[config.mk]
export PLATFORM = asap7
export DESIGN_NAME = level_meter
export DESIGN_NICKNAME = d
export VERILOG_FILES = /design/src/rtl/level_meter.sv
export SDC_FILE = /design/constraint.sdc
export NUM_CORES = 1
export LEC_CHECK = 0
export ABC_AREA = 1
export BUFFER_PORTS_ARGS = -buffer_cell BUFx2_ASAP7_75t_R
export CORE_UTILIZATION = 60
export CORNER = WC
export CTS_BUF_LIST = BUFx16f_ASAP7_75t_R
export DETAILED_ROUTE_END_ITERATION = 8
export PLACE_DENSITY = 0.82
export SYNTH_ARGS = -nofsm -noshare
export SYNTH_HDL_FRONTEND = slang
export SYNTH_SLANG_ARGS = --single-unit
[constraint.sdc]
# times in ps, capacitances in fF
create_clock -name clk -period 930 [get_ports clk]
set_input_delay 46.5 -clock clk [delete_from_list [all_inputs] [get_ports clk]]
set_output_delay 46.5 -clock clk [all_outputs]
set_load 2 [all_outputs]
[src/rtl/level_meter.sv]
`timescale 1ns/1ps
// level_meter: per-channel log-scale LED bar graph with peak-hold dot,
// stepped peak decay and a held clip indicator. One update per lrck frame.
module level_meter #(
    parameter int unsigned     WIDTH        = 32,
    parameter int unsigned     NUM_LEDS     = 10,
    parameter int unsigned     HOLD_FRAMES  = 4800,
    parameter int unsigned     DECAY_FRAMES = 480,
    parameter logic [WIDTH-1:0] CLIP_LEVEL  = WIDTH'(32'h7F00_0000)
) (
    input  logic                clk,
    input  logic                reset,
    input  logic                enable,
    input  logic                lrck,
    input  logic [WIDTH-1:0]    data_in,
    output logic [NUM_LEDS-1:0] led_out,
    output logic [3:0]          peak_level,
    output logic                clip
);

    localparam int unsigned CTR_MAX  = (HOLD_FRAMES > DECAY_FRAMES) ? HOLD_FRAMES : DECAY_FRAMES;
    localparam int unsigned CTR_W    = (CTR_MAX > 1) ? $clog2(CTR_MAX) : 1;
    localparam int unsigned SEG_BASE = WIDTH - 1 - NUM_LEDS;

    localparam logic [CTR_W-1:0] HOLD_LOAD  = CTR_W'(HOLD_FRAMES - 1);
    localparam logic [CTR_W-1:0] DECAY_LOAD = CTR_W'(DECAY_FRAMES - 1);
    localparam logic [WIDTH-1:0] MAG_MAX    = {1'b0, {(WIDTH-1){1'b1}}};

    typedef enum logic [1:0] {
        ST_IDLE  = 2'd0,
        ST_HOLD  = 2'd1,
        ST_DECAY = 2'd2
    } state_e;

    state_e              state_q, state_d;
    logic                lrck_d_q;
    logic                strobe;
    logic                upd_q;
    logic [WIDTH-1:0]    mag_q, mag_d;
    logic [WIDTH-1:0]    neg_data;
    logic [NUM_LEDS-1:0] therm;
    logic [NUM_LEDS-1:0] led_q, led_d;
    logic [3:0]          bar;
    logic [3:0]          peak_q, peak_d;
    logic [CTR_W-1:0]    hold_ctr_q, hold_ctr_d;
    logic [CTR_W-1:0]    decay_ctr_q, decay_ctr_d;
    logic [CTR_W-1:0]    clip_ctr_q, clip_ctr_d;
    logic                clip_q, clip_d;
    logic                new_peak;
    logic                clip_hit;

    // One-cycle pulse on each lrck rising edge
    assign strobe = lrck & ~lrck_d_q;

    // Stage 1: saturated magnitude of the sample captured on the strobe
    always_comb begin
        neg_data = ~data_in + WIDTH'(1);
        mag_d    = mag_q;
        if (strobe) begin
            if (!data_in[WIDTH-1]) begin
                mag_d = data_in;
            end else if (neg_data[WIDTH-1]) begin
                mag_d = MAG_MAX;
            end else begin
                mag_d = neg_data;
            end
        end
    end

    // Quantise magnitude into 6 dB segments and count the lit ones
    always_comb begin
        bar = '0;
        for (int k = 0; k < NUM_LEDS; k++) begin
            therm[k] = (mag_q >= (WIDTH'(1) << (SEG_BASE + k)));
            bar      = bar + 4'(therm[k]);
        end
    end

    assign new_peak = (bar != 4'd0) && (bar >= peak_q);
    assign clip_hit = (mag_q >= CLIP_LEVEL);

    // Peak FSM state register
    always_ff @(posedge clk) begin
        if (reset) begin
            state_q <= ST_IDLE;
        end else begin
            state_q <= state_d;
        end
    end

    // Peak FSM next state; HOLD is left on the frame its counter runs out
    always_comb begin
        state_d = state_q;
        if (!enable) begin
            state_d = ST_IDLE;
        end else if (upd_q) begin
            if (new_peak) begin
                state_d = ST_HOLD;
            end else begin
                case (state_q)
                    ST_HOLD: begin
                        if (hold_ctr_q <= CTR_W'(1)) begin
                            state_d = ST_DECAY;
                        end
                    end
                    ST_DECAY: begin
                        if ((decay_ctr_q == '0) && (peak_q <= 4'd1)) begin
                            state_d = ST_IDLE;
                        end
                    end
                    default: state_d = ST_IDLE;
                endcase
            end
        end
    end

    // Peak level, counters, clip flag and LED image for the next frame
    always_comb begin
        peak_d      = peak_q;
        hold_ctr_d  = hold_ctr_q;
        decay_ctr_d = decay_ctr_q;
        clip_ctr_d  = clip_ctr_q;
        clip_d      = clip_q;
        led_d       = led_q;
        if (!enable) begin
            peak_d      = '0;
            hold_ctr_d  = '0;
            decay_ctr_d = '0;
            clip_ctr_d  = '0;
            clip_d      = 1'b0;
            led_d       = '0;
        end else if (upd_q) begin
            if (new_peak) begin
                peak_d      = bar;
                hold_ctr_d  = HOLD_LOAD;
                decay_ctr_d = '0;
            end else begin
                case (state_q)
                    ST_HOLD: begin
                        hold_ctr_d = (hold_ctr_q == '0) ? '0 : hold_ctr_q - CTR_W'(1);
                        if (hold_ctr_q <= CTR_W'(1)) begin
                            decay_ctr_d = DECAY_LOAD;
                        end
                    end
                    ST_DECAY: begin
                        if (decay_ctr_q == '0) begin
                            if (peak_q <= 4'd1) begin
                                peak_d      = '0;
                                decay_ctr_d = '0;
                            end else begin
                                peak_d      = peak_q - 4'd1;
                                decay_ctr_d = DECAY_LOAD;
                            end
                        end else begin
                            decay_ctr_d = decay_ctr_q - CTR_W'(1);
                        end
                    end
                    default: begin
                        peak_d      = '0;
                        hold_ctr_d  = '0;
                        decay_ctr_d = '0;
                    end
                endcase
            end

            // Clip retriggers a full hold; otherwise count down and expire at zero
            if (clip_hit) begin
                clip_d     = 1'b1;
                clip_ctr_d = HOLD_LOAD;
            end else if (clip_ctr_q == '0) begin
                clip_d = 1'b0;
            end else begin
                clip_ctr_d = clip_ctr_q - CTR_W'(1);
            end

            for (int k = 0; k < NUM_LEDS; k++) begin
                led_d[k] = therm[k] | (peak_d == 4'(k + 1));
            end
        end
    end

    // Datapath registers: frame strobe pipeline and meter state
    always_ff @(posedge clk) begin
        if (reset) begin
            lrck_d_q    <= 1'b0;
            upd_q       <= 1'b0;
            mag_q       <= '0;
            peak_q      <= '0;
            hold_ctr_q  <= '0;
            decay_ctr_q <= '0;
            clip_ctr_q  <= '0;
            clip_q      <= 1'b0;
            led_q       <= '0;
        end else begin
            lrck_d_q    <= lrck;
            upd_q       <= strobe;
            mag_q       <= mag_d;
            peak_q      <= peak_d;
            hold_ctr_q  <= hold_ctr_d;
            decay_ctr_q <= decay_ctr_d;
            clip_ctr_q  <= clip_ctr_d;
            clip_q      <= clip_d;
            led_q       <= led_d;
        end
    end

    assign led_out    = led_q;
    assign peak_level = peak_q;
    assign clip       = clip_q;

endmodule

# Yosys cells after proc, flatten, opt, wreduce, memory -nomap -nowiden
# Index checks and enable logic that the tools add are counted.
[word_totals] elab_cells=105 mem_count=0 ram_bits=0 latch_bits=0 in_bits=36 register_bits=90 output_inout_bits=15 mem_bits_ro=0
[classes] multipliers=0 eq_ne=16 muxes=24 n_bitwise=14 shift=0 n_addsub=14 div_mod_pow=0 n_lt_le_gt_ge=14 reduce_logical=13
[ops] op="$mux W13" count=7
[ops] op="$ge A32 B31 Y1 const B" count=2
[ops] op="$mux W31" count=2
[ops] op="$pmux W13 S2" count=2
[ops] op="$logic_not A13 Y1" count=3
[ops] op="$sub A13 B1 Y13 const B" count=3
[ops] op="$add A32 B1 Y32 const B" count=1
[ops] op="$ge A32 B22 Y1 const B" count=1
[ops] op="$ge A32 B23 Y1 const B" count=1
[ops] op="$ge A32 B24 Y1 const B" count=1
[ops] op="$ge A32 B25 Y1 const B" count=1
[ops] op="$ge A32 B26 Y1 const B" count=1
[ops] op="$ge A32 B27 Y1 const B" count=1
[ops] op="$ge A32 B28 Y1 const B" count=1
[ops] op="$ge A32 B29 Y1 const B" count=1
[ops] op="$ge A32 B30 Y1 const B" count=1
[ops] op="$not A32 Y32" count=1
[ops] op="$add A4 B1 Y4" count=6
[ops] op="$mux W4" count=5
[ops] op="$eq A4 B3 Y1 const B" count=4
[ops] op="$le A13 B1 Y1 const B" count=1
[ops] op="$eq A4 B4 Y1 const B" count=3
[ops] op="$or A1 B1 Y1" count=10
[ops] op="$mux W9" count=1
[ops] op="24 further kinds" count=35

# Depth between registers and ports, before layout
# Gate-level depths: netlist of run 1.
[depth] word_depth=17 ltp_mapped=19 mapped_depth_nobuf=18

# Worst setup path after synthesis of run 1
# OpenSTA, ideal clock, no wires.
[synth_path] path_type="register -> register" from="reg mag_q[30]" to="reg decay_ctr_q[4]" arrival_ps=664.4 stages_incl_launch_ff=18 setup_slack_ps=236.4 period_less_slack_ps=693.6 setup_time_ps=29.3 t_required_ps=900.7 n_path_buf=1 cell_sequence="DFFHQNx1 -> NAND2x2 -> NOR2x2 -> NAND2x2 -> NOR2x1 -> OAI21x1 -> NAND2x1 -> AOI21x1 -> NOR2x1 -> AOI21x1 -> NOR2x1 -> OAI21x1 -> NAND2x2 -> NAND2x1 -> OAI21x1 -> BUFx3 -> AO21x1 -> NOR2x1"
[synth_via] elab_chain_len=14 elab_cells_between_ends=25 cone_classes="9 x add/sub; 11 x order compare; 1 x eq/ne; 1 x mux; 3 x reduce/logical"
[synth_rtl] item="start, declared" line_no="39" source="logic [WIDTH-1:0] mag_q, mag_d;"
[synth_rtl] item="start signal, assigned" line_no="197" source="mag_q <= mag_d;"
[synth_rtl] item="$ge A32 B22 Y1 / $ge A32 B23 Y1 (equally long branches)" line_no="74" source="therm[k] = (mag_q >= (WIDTH'(1) << (SEG_BASE + k)));"
[synth_rtl] item="$add A1 B1 Y2" line_no="75" source="bar = bar + 4'(therm[k]);"
[synth_rtl] item="$add A2 B1 Y3" line_no="75"
[synth_rtl] item="$add A3 B1 Y4" line_no="75"
[synth_rtl] item="$add A4 B1 Y4 (5 in a row)" line_no="75"
[synth_rtl] item="$add A4 B1 Y4 (*)" line_no="75"
[synth_rtl] item="$ge A4 B4 Y1 / $reduce_bool A4 Y1 (equally long branches)" line_no="79" source="assign new_peak = (bar != 4'd0) && (bar >= peak_q);"
[synth_rtl] item="$logic_and A1 B1 Y1 (*)" line_no="79"
[synth_rtl] item="$ne A3 B3 Y1 (no source line)"
[synth_rtl] item="$reduce_and A2 Y1 (no source line)"
[synth_rtl] item="end signal, assigned" line_no="200" source="decay_ctr_q <= decay_ctr_d;"
[synth_rtl] item="end, declared" line_no="46" source="logic [CTR_W-1:0] decay_ctr_q, decay_ctr_d;"
# Mark *: on every way between the ends. The rest lies on a longest branch, timed or not.
# A chain may end at the register's enable or synchronous reset.

# Final worst setup path of run 1
[layout_path] from="reg mag_q[26]" to="reg led_q[9], in the netlist led_out[9]"
[layout_via] elab_chain_len=17 elab_cells_between_ends=27 cone_classes="9 x add/sub; 11 x order compare; 1 x eq/ne; 3 x mux; 1 x bitwise; 2 x reduce/logical"
[layout_rtl] item="$ge A32 B22 Y1 / $ge A32 B23 Y1 (equally long branches)" line_no="74"
[layout_rtl] item="$add A1 B1 Y2" line_no="75"
[layout_rtl] item="$add A2 B1 Y3" line_no="75"
[layout_rtl] item="$add A3 B1 Y4" line_no="75"
[layout_rtl] item="$add A4 B1 Y4 (6 in a row)" line_no="75"
[layout_rtl] item="$ge A4 B4 Y1 / $reduce_bool A4 Y1 (equally long branches)" line_no="79"
[layout_rtl] item="$logic_and A1 B1 Y1" line_no="79"
[layout_rtl] item="$mux W4" line_no="133" source="if (new_peak) begin"
[layout_rtl] item="$mux W4" line_no="132" source="end else if (upd_q) begin"
[layout_rtl] item="$mux W4" line_no="125" source="if (!enable) begin"
[layout_rtl] item="$eq A4 B4 Y1" line_no="177" source="led_d[k] = therm[k] | (peak_d == 4'(k + 1));"
[layout_rtl] item="$or A1 B1 Y1 (*)" line_no="177"
[layout_rtl] item="end signal, assigned" line_no="203" source="led_q <= led_d;"
[layout_rtl] item="end, declared" line_no="42" source="logic [NUM_LEDS-1:0] led_q, led_d;"
# Mark *: on every way between the ends. The rest lies on a longest branch, timed or not. The select of a mux whose other input is x is not followed.

==> run metrics, run 1 <==
WP data arrival=around 850 ps; Initial DRC Count=between 70 and 80; drt via density=between 6 and 7; RSZ-0062 raised after global routing=no; Non-Filler Instances=about 760; post-CTS sizing=0; Int Power=about 0.00015 W; TritonCTS clock tree=built; number of filler cells placed in the layout=approximately 610; sw power=about 0.000074 W; setup violators final=0; later-pin clock latency in the skew report=66 ps; PwrDens=between 2000 and 3000 nW/um^2; pin count of the biggest net entering global routing=27; grt total ovfl=0; # placed instances=roughly 750; Leakage=~980 nW; Overall Power=0.000227 W; DR pass1 iterations=3; Highest Clock Rate=approximately 1.2 GHz; Worst-path clk slew=about 15 ps; Slew @ Worst Pin=208 ps; register area share after synthesis=26.8%; total CTS buffers=9; Syn Area/Cell=between 0.1 and 0.15 sq um; CP Launch Type=flop; maxcap violations=0; via count=5,232; syn_nets=675; Critical Path RT=971 ps; register area=between 15 and 20 sq um; cells along the critical path=NAND2x1, NOR2x1, NAND2x2, NOR2x1, OAI21x1, NOR2x1, OAI21x1, OAI21x1, NAND2x1, NAND2x1, AOI21x1, NOR2x2, BUFx2, NAND2x1, OAI21x1, NOR2x1, NAND2x1, AOI21x1; min cycle time layout=805 ps; first-pass GRT wire length=roughly 2200 um; post-synthesis cell type count=29; Yosys reg bits=68; Die Area=around 170 sq um; antenna-violating nets left=0; dpl hpwl=a little over 1000 um; sequential power share=32.7%; Hold Violations, Final=0; Sw Share=between 30% and 40%; fin nets=a little over 700; GP Congestion=0.564; critical path's most frequent cell=NAND2x1; Slew headroom=a little over a third; IO Pins=between 50 and 60; # H-tree levels=3; max-slew violations=0; HP Class=in2reg; # rows=40; CTS Root Cell=BUFx16f; Initial Utilization=61.9%; Worst Setup Slack, final=roughly 120 ps; total track usage=9.81%; Worst path slowest cell=DFFHQNx1; status=completed; buffer and inverter count on the worst path=1; average wire per standard cell=around 1.7 um; clock skew=roughly 5.8 ps; crit-path leading delay family=simple AND/OR/NAND/NOR gates; Comb pwr share=between 30% and 40%; Die Y-Extent=13.1 um; setup TNS=0 ps; WS Path Type=reg2reg; share of cells above drive strength 1=between 20% and 30%; maximum clock insertion buffer count=2; synthesized area=around 74 sq um; area delta synth->final=9.73%; Syn Inst Count=639; Inserted Diodes=0; Setup Buffers After CTS=0; Syn. warnings=1; clk sinks=68; Die X=roughly 13 um; Core Region=approximately 120 sq um; hold_buf cts=0; Crit. End Element=flop; WL final=between 1000 and 1500 um; Peak VDD IR=about 1.9 mV; DRC viols=0; CP peak stage delay=around 100 ps; maximum fanout along the worst path=11; Tcrit/Tclk final=roughly 87%; number of port buffers=50; clock share of power=36.6%; Setup Slack @ Placement=131 ps; vias in the first global route=slightly above 5,000; Multi-input gate area=~48 sq um
[cells by family after synthesis]
| group | Yosys count | share of synthesized area [%] |
|---|---|---|
| AOI/OAI and AO/OA | 208 | 30.5 |
| xor gates and xnor gates | 25 | 5.42 |
| buffers and inverters | 116 | 8.49 |
| DFF | 68 | 26.8 |
| and+or+nand+nor | 222 | 28.8 |
[final cells by class]
cell class	instances	area share, %
clock buffers	9	3.56
clock inverters	7	0.521
inverters	89	4.81
multi-input cells	455	59.0
flip-flops and latches	68	24.4
well taps	80	2.87
repair buffers	54	4.85
[cell usage after synthesis (all sizes together)]
master	n	area [sq um]
AND2	25	2.19
AND3	25	2.19
AND4	3	0.306
AND5	1	0.117
AO21	58	5.07
AOI21	57	6.65
AOI211	2	0.350
AOI22	3	0.437
AOI221	6	1.22
BUF	27	2.39
DFFHQN	68	19.8
INV	89	3.89
NAND2	68	6.12
NAND3	11	1.76
NOR2	65	5.80
NOR3	8	1.28
OA21	52	5.31
OA211	4	0.467
OAI21	26	3.03
OR2	4	0.350
OR3	3	0.262
OR4	7	0.714
OR5	2	0.233
XNOR2	3	0.481
XOR2	22	3.53
[path summary, 6_finish.rpt]
| check | from | end | slack (ps) | cells past startpoint |
|---|---|---|---|---|
| setup reg to reg | mag_q[26] | led_out[9] | 125 | 18 |
| hold / removal | reset | mag_q[23] | 7 | 2 |
| setup / recovery | mag_q[26] | led_out[9] | 125 | 18 |
| hold reg to reg | clip_ctr_q[2] | clip_ctr_q[2] | 91 | 1 |
[state kept, by name, indices dropped and copies added (netlist names)]
register	count
clip	1
clip_ctr_q	13
decay_ctr_q	13
hold_ctr_q	13
led_out	10
lrck_d_q	1
mag_q	10
peak_level	4
state_q	2
upd_q	1
[metrics by stage]
step / instance area (sq um) / util (%) / hold WS (ps)
floorplan: 74.0 / - / 43.0
CTS: 81.2 / 67.9 / 5.09
finish: 81.2 / 67.9 / 6.97
detailed placement: 77.9 / 65.1 / 77.3
global placement: 77.9 / 65.1 / 77.7
global route: 81.2 / 67.9 / 7.00
[layer usage]
layer	wire length (um)	GRT usage, %	up-vias	share of wire [%]
M6	0	0	0	0
M7	0	0	-	0
M4	106	3.36	32	8.1
M3	687	21.4	215	53
M1	-	-	2185	-
M5	21	2.15	0	1.6
M2	485	20.5	2800	37
[layout by cell type (no fill, tap or decap), drive strengths merged, types with 25 or more instances in the layout]
cell type,instances
BUF,63
NAND2,68
AO21,58
AND2,25
AND3,25
OA21,52
DFFHQN,68
AOI21,57
INV,96
NOR2,65
OAI21,26
[power groups by stage]
stage                     logic (W)  registers (W)  clock network [W]
after global routing      0.0000733      0.0000743          0.0000864
final                     0.0000697      0.0000741          0.0000831
after detailed placement  0.0000692      0.0000758                  0
after floorplan           0.0000642      0.0000752                  0
after global placement    0.0000684      0.0000757                  0
after CTS                 0.0000695      0.0000742          0.0000838
[worst register-to-register path, delay by kind of cell, from the launching register on]
kind | cells | stage delay, ps
AND/OR/NAND/NOR | 11 | 401
AO/OA/AOI/OAI | 6 | 208
buffers and inverters | 1 | 74
flip-flops | 1 | 98
No activity file was read; power rests on OpenSTA's default activity.
==> run 2: changes to the inputs <==
Settings changed: CORE_UTILIZATION 60 to 64, PLACE_DENSITY 0.82 to 0.86, SKIP_CTS_REPAIR_TIMING set to 1.
Clock period 930 ps to 995 ps, I/O delays scaled along.
==> run metrics, run 2 (synthesis results as in run 1) <==
RSZ-0062 raised after global routing=no; Sw Share=32.9% (+0.24 points); grt total ovfl=0 (unchanged); setup violators final=0 (unchanged); Comb pwr share=30.7% (about the same); Peak VDD IR=1.83 mV (-5.9%); Die X=12.8 um (-2.7%); IO Pins=51 (unchanged); pin count of the biggest net entering global routing=36 (+33%); antenna-violating nets left=0 (unchanged); DR pass1 iterations=3 (unchanged); most common cell after layout, fill and taps aside=INVx1; total CTS buffers=9 (unchanged); share of cells above drive strength 1=27.2% (-0.11 points); WL final=1340 um (+3.0%); area delta synth->final=9.58%; WS Path Type=reg2reg; fin nets=712 (-0.14%); top flop regs=clip_ctr_q: 13 flops, decay_ctr_q: 13 flops, hold_ctr_q: 13 flops; maximum fanout along the worst path=20 (+9); sw power=0.0000702 W (-5.4%); drt via density=7.03 (+2.4%); # H-tree levels=3 (unchanged); # rows=39 (-2.5%); Die Area=163 sq um (-5.3%); WP data arrival=897 ps (+50 ps); Setup Slack @ Placement=151 ps (+20.3 ps); number of filler cells placed in the layout=555 (-8.4%); most frequent cells in the layout=INVx1, DFFHQNx1, NAND2x1; Leakage=977 nW (about the same); CP Launch Type=flop; Die Y-Extent=12.8 um (-2.7%); Core Region=113 sq um (-5.8%); Highest Clock Rate=1.17 GHz (-5.6%); number of port buffers=50 (unchanged); via count=5,334 (+1.9%); later-pin clock latency in the skew report=65 ps (about the same); Initial DRC Count=75 (+4.2%); Worst Setup Slack, final=142 ps (+17.5 ps); PwrDens=2630 nW/um^2 (-6.0%); Slew headroom=21.2% (-14 points); Inserted Diodes=0 (unchanged); vias in the first global route=5,195 (+2.3%); maxcap violations=0 (unchanged); Slew @ Worst Pin=252 ps (+43.8 ps); max-slew violations=0 (unchanged); Hold Violations, Final=0 (unchanged); Critical Path RT=1039 ps (+68 ps); TritonCTS clock tree=built; first-pass GRT wire length=2250 um (+1.7%); CTS Root Cell=BUFx16f; clock skew=4.91 ps (-0.936 ps); maximum clock insertion buffer count=2 (unchanged); Initial Utilization=65.7% (+3.8 points); HP Class=in2reg; average wire per standard cell=1.77 um (+3.4%); Tcrit/Tclk final=85.7% (-0.89 points); Worst-path clk slew=15 ps (about the same); Int Power=0.000142 W (-6.5%); Crit. End Element=flop; clock share of power=36.8% (+0.2 points); DRC viols=0 (unchanged); GP Congestion=0.529 (-6.1%); dpl hpwl=1030 um (+0.27%); min cycle time layout=853 ps (+47.5 ps); status=completed; sequential power share=32.5% (-0.2 points); total track usage=10.4% (+0.56 points); clk sinks=68 (unchanged); setup TNS=0 ps (unchanged)
==> run 2: power by group through the flow <==
stage / clock network (W) / logic, W / registers, W
after floorplan: 0 / 0.0000601 / 0.0000703
after CTS: 0.0000791 / 0.0000650 / 0.0000693
after detailed placement: 0 / 0.0000645 / 0.0000708
after global routing: 0.0000816 / 0.0000686 / 0.0000694
final: 0.0000784 / 0.0000653 / 0.0000693
after global placement: 0 / 0.0000636 / 0.0000708
==> run 2: metal layers <==
layer	up-vias	GRT usage, %	routed length, um
M6	0	0	0
M4	53	2.57	98
M5	0	3.71	55
M3	254	22.8	720
M1	2183	-	-
M7	-	0	0
M2	2844	21.3	466
==> run 2: path summary, 6_finish.rpt <==
| kind | start | to | slack, ps | depth (start not counted) |
|---|---|---|---|---|
| max | mag_q[30] | decay_ctr_q[11] | 142 | 17 |
| max reg2reg | mag_q[30] | decay_ctr_q[11] | 142 | 17 |
| min | reset | mag_q[22] | 13 | 2 |
| min reg2reg | clip_ctr_q[2] | clip_ctr_q[2] | 92 | 1 |
==> run 2: worst max-delay path: stages, from the launching register on <==
cell and delay (ps):
DFFHQNx1 100, NAND2x2 55, NOR2x2 48, NAND2x2 34
INVx1 33, AOI21x1 24, AOI21x1 27, INVx1 32
NOR2x1 31, OAI21x1 28, NAND2x1 25, NAND2x1 24
AOI21x1 36, NOR2x2 81, NOR2x1 65, AOI21x1 87
OA21x2 63, AND2x2 29
==> run 2: area by class of cell <==
| class | count | area, sq um | area share, % |
|---|---|---|---|
| inverter | 89 | 3.91 | 4.82 |
| tap | 78 | 2.27 | 2.81 |
| timing repair buffer | 53 | 3.86 | 4.77 |
| multi-input combinational | 455 | 47.9 | 59.1 |
| clock buffer | 9 | 2.89 | 3.56 |
| clock inverter | 7 | 0.437 | 0.539 |
| sequential | 68 | 19.8 | 24.5 |
==> run 2: metrics by stage <==
stage	total power [W]	hold slack [ps]	area, sq um	std cells	util, %
global placement	0.000134	80.1	77.8	743	69.1
finish	0.000213	13.4	81.1	759	72.0
CTS	0.000213	11.9	81.1	759	72.0
detailed placement	0.000135	81.5	77.8	743	69.1
global route	0.000220	14.3	81.1	759	72.0
floorplan	0.000130	46.3	74.0	639	-
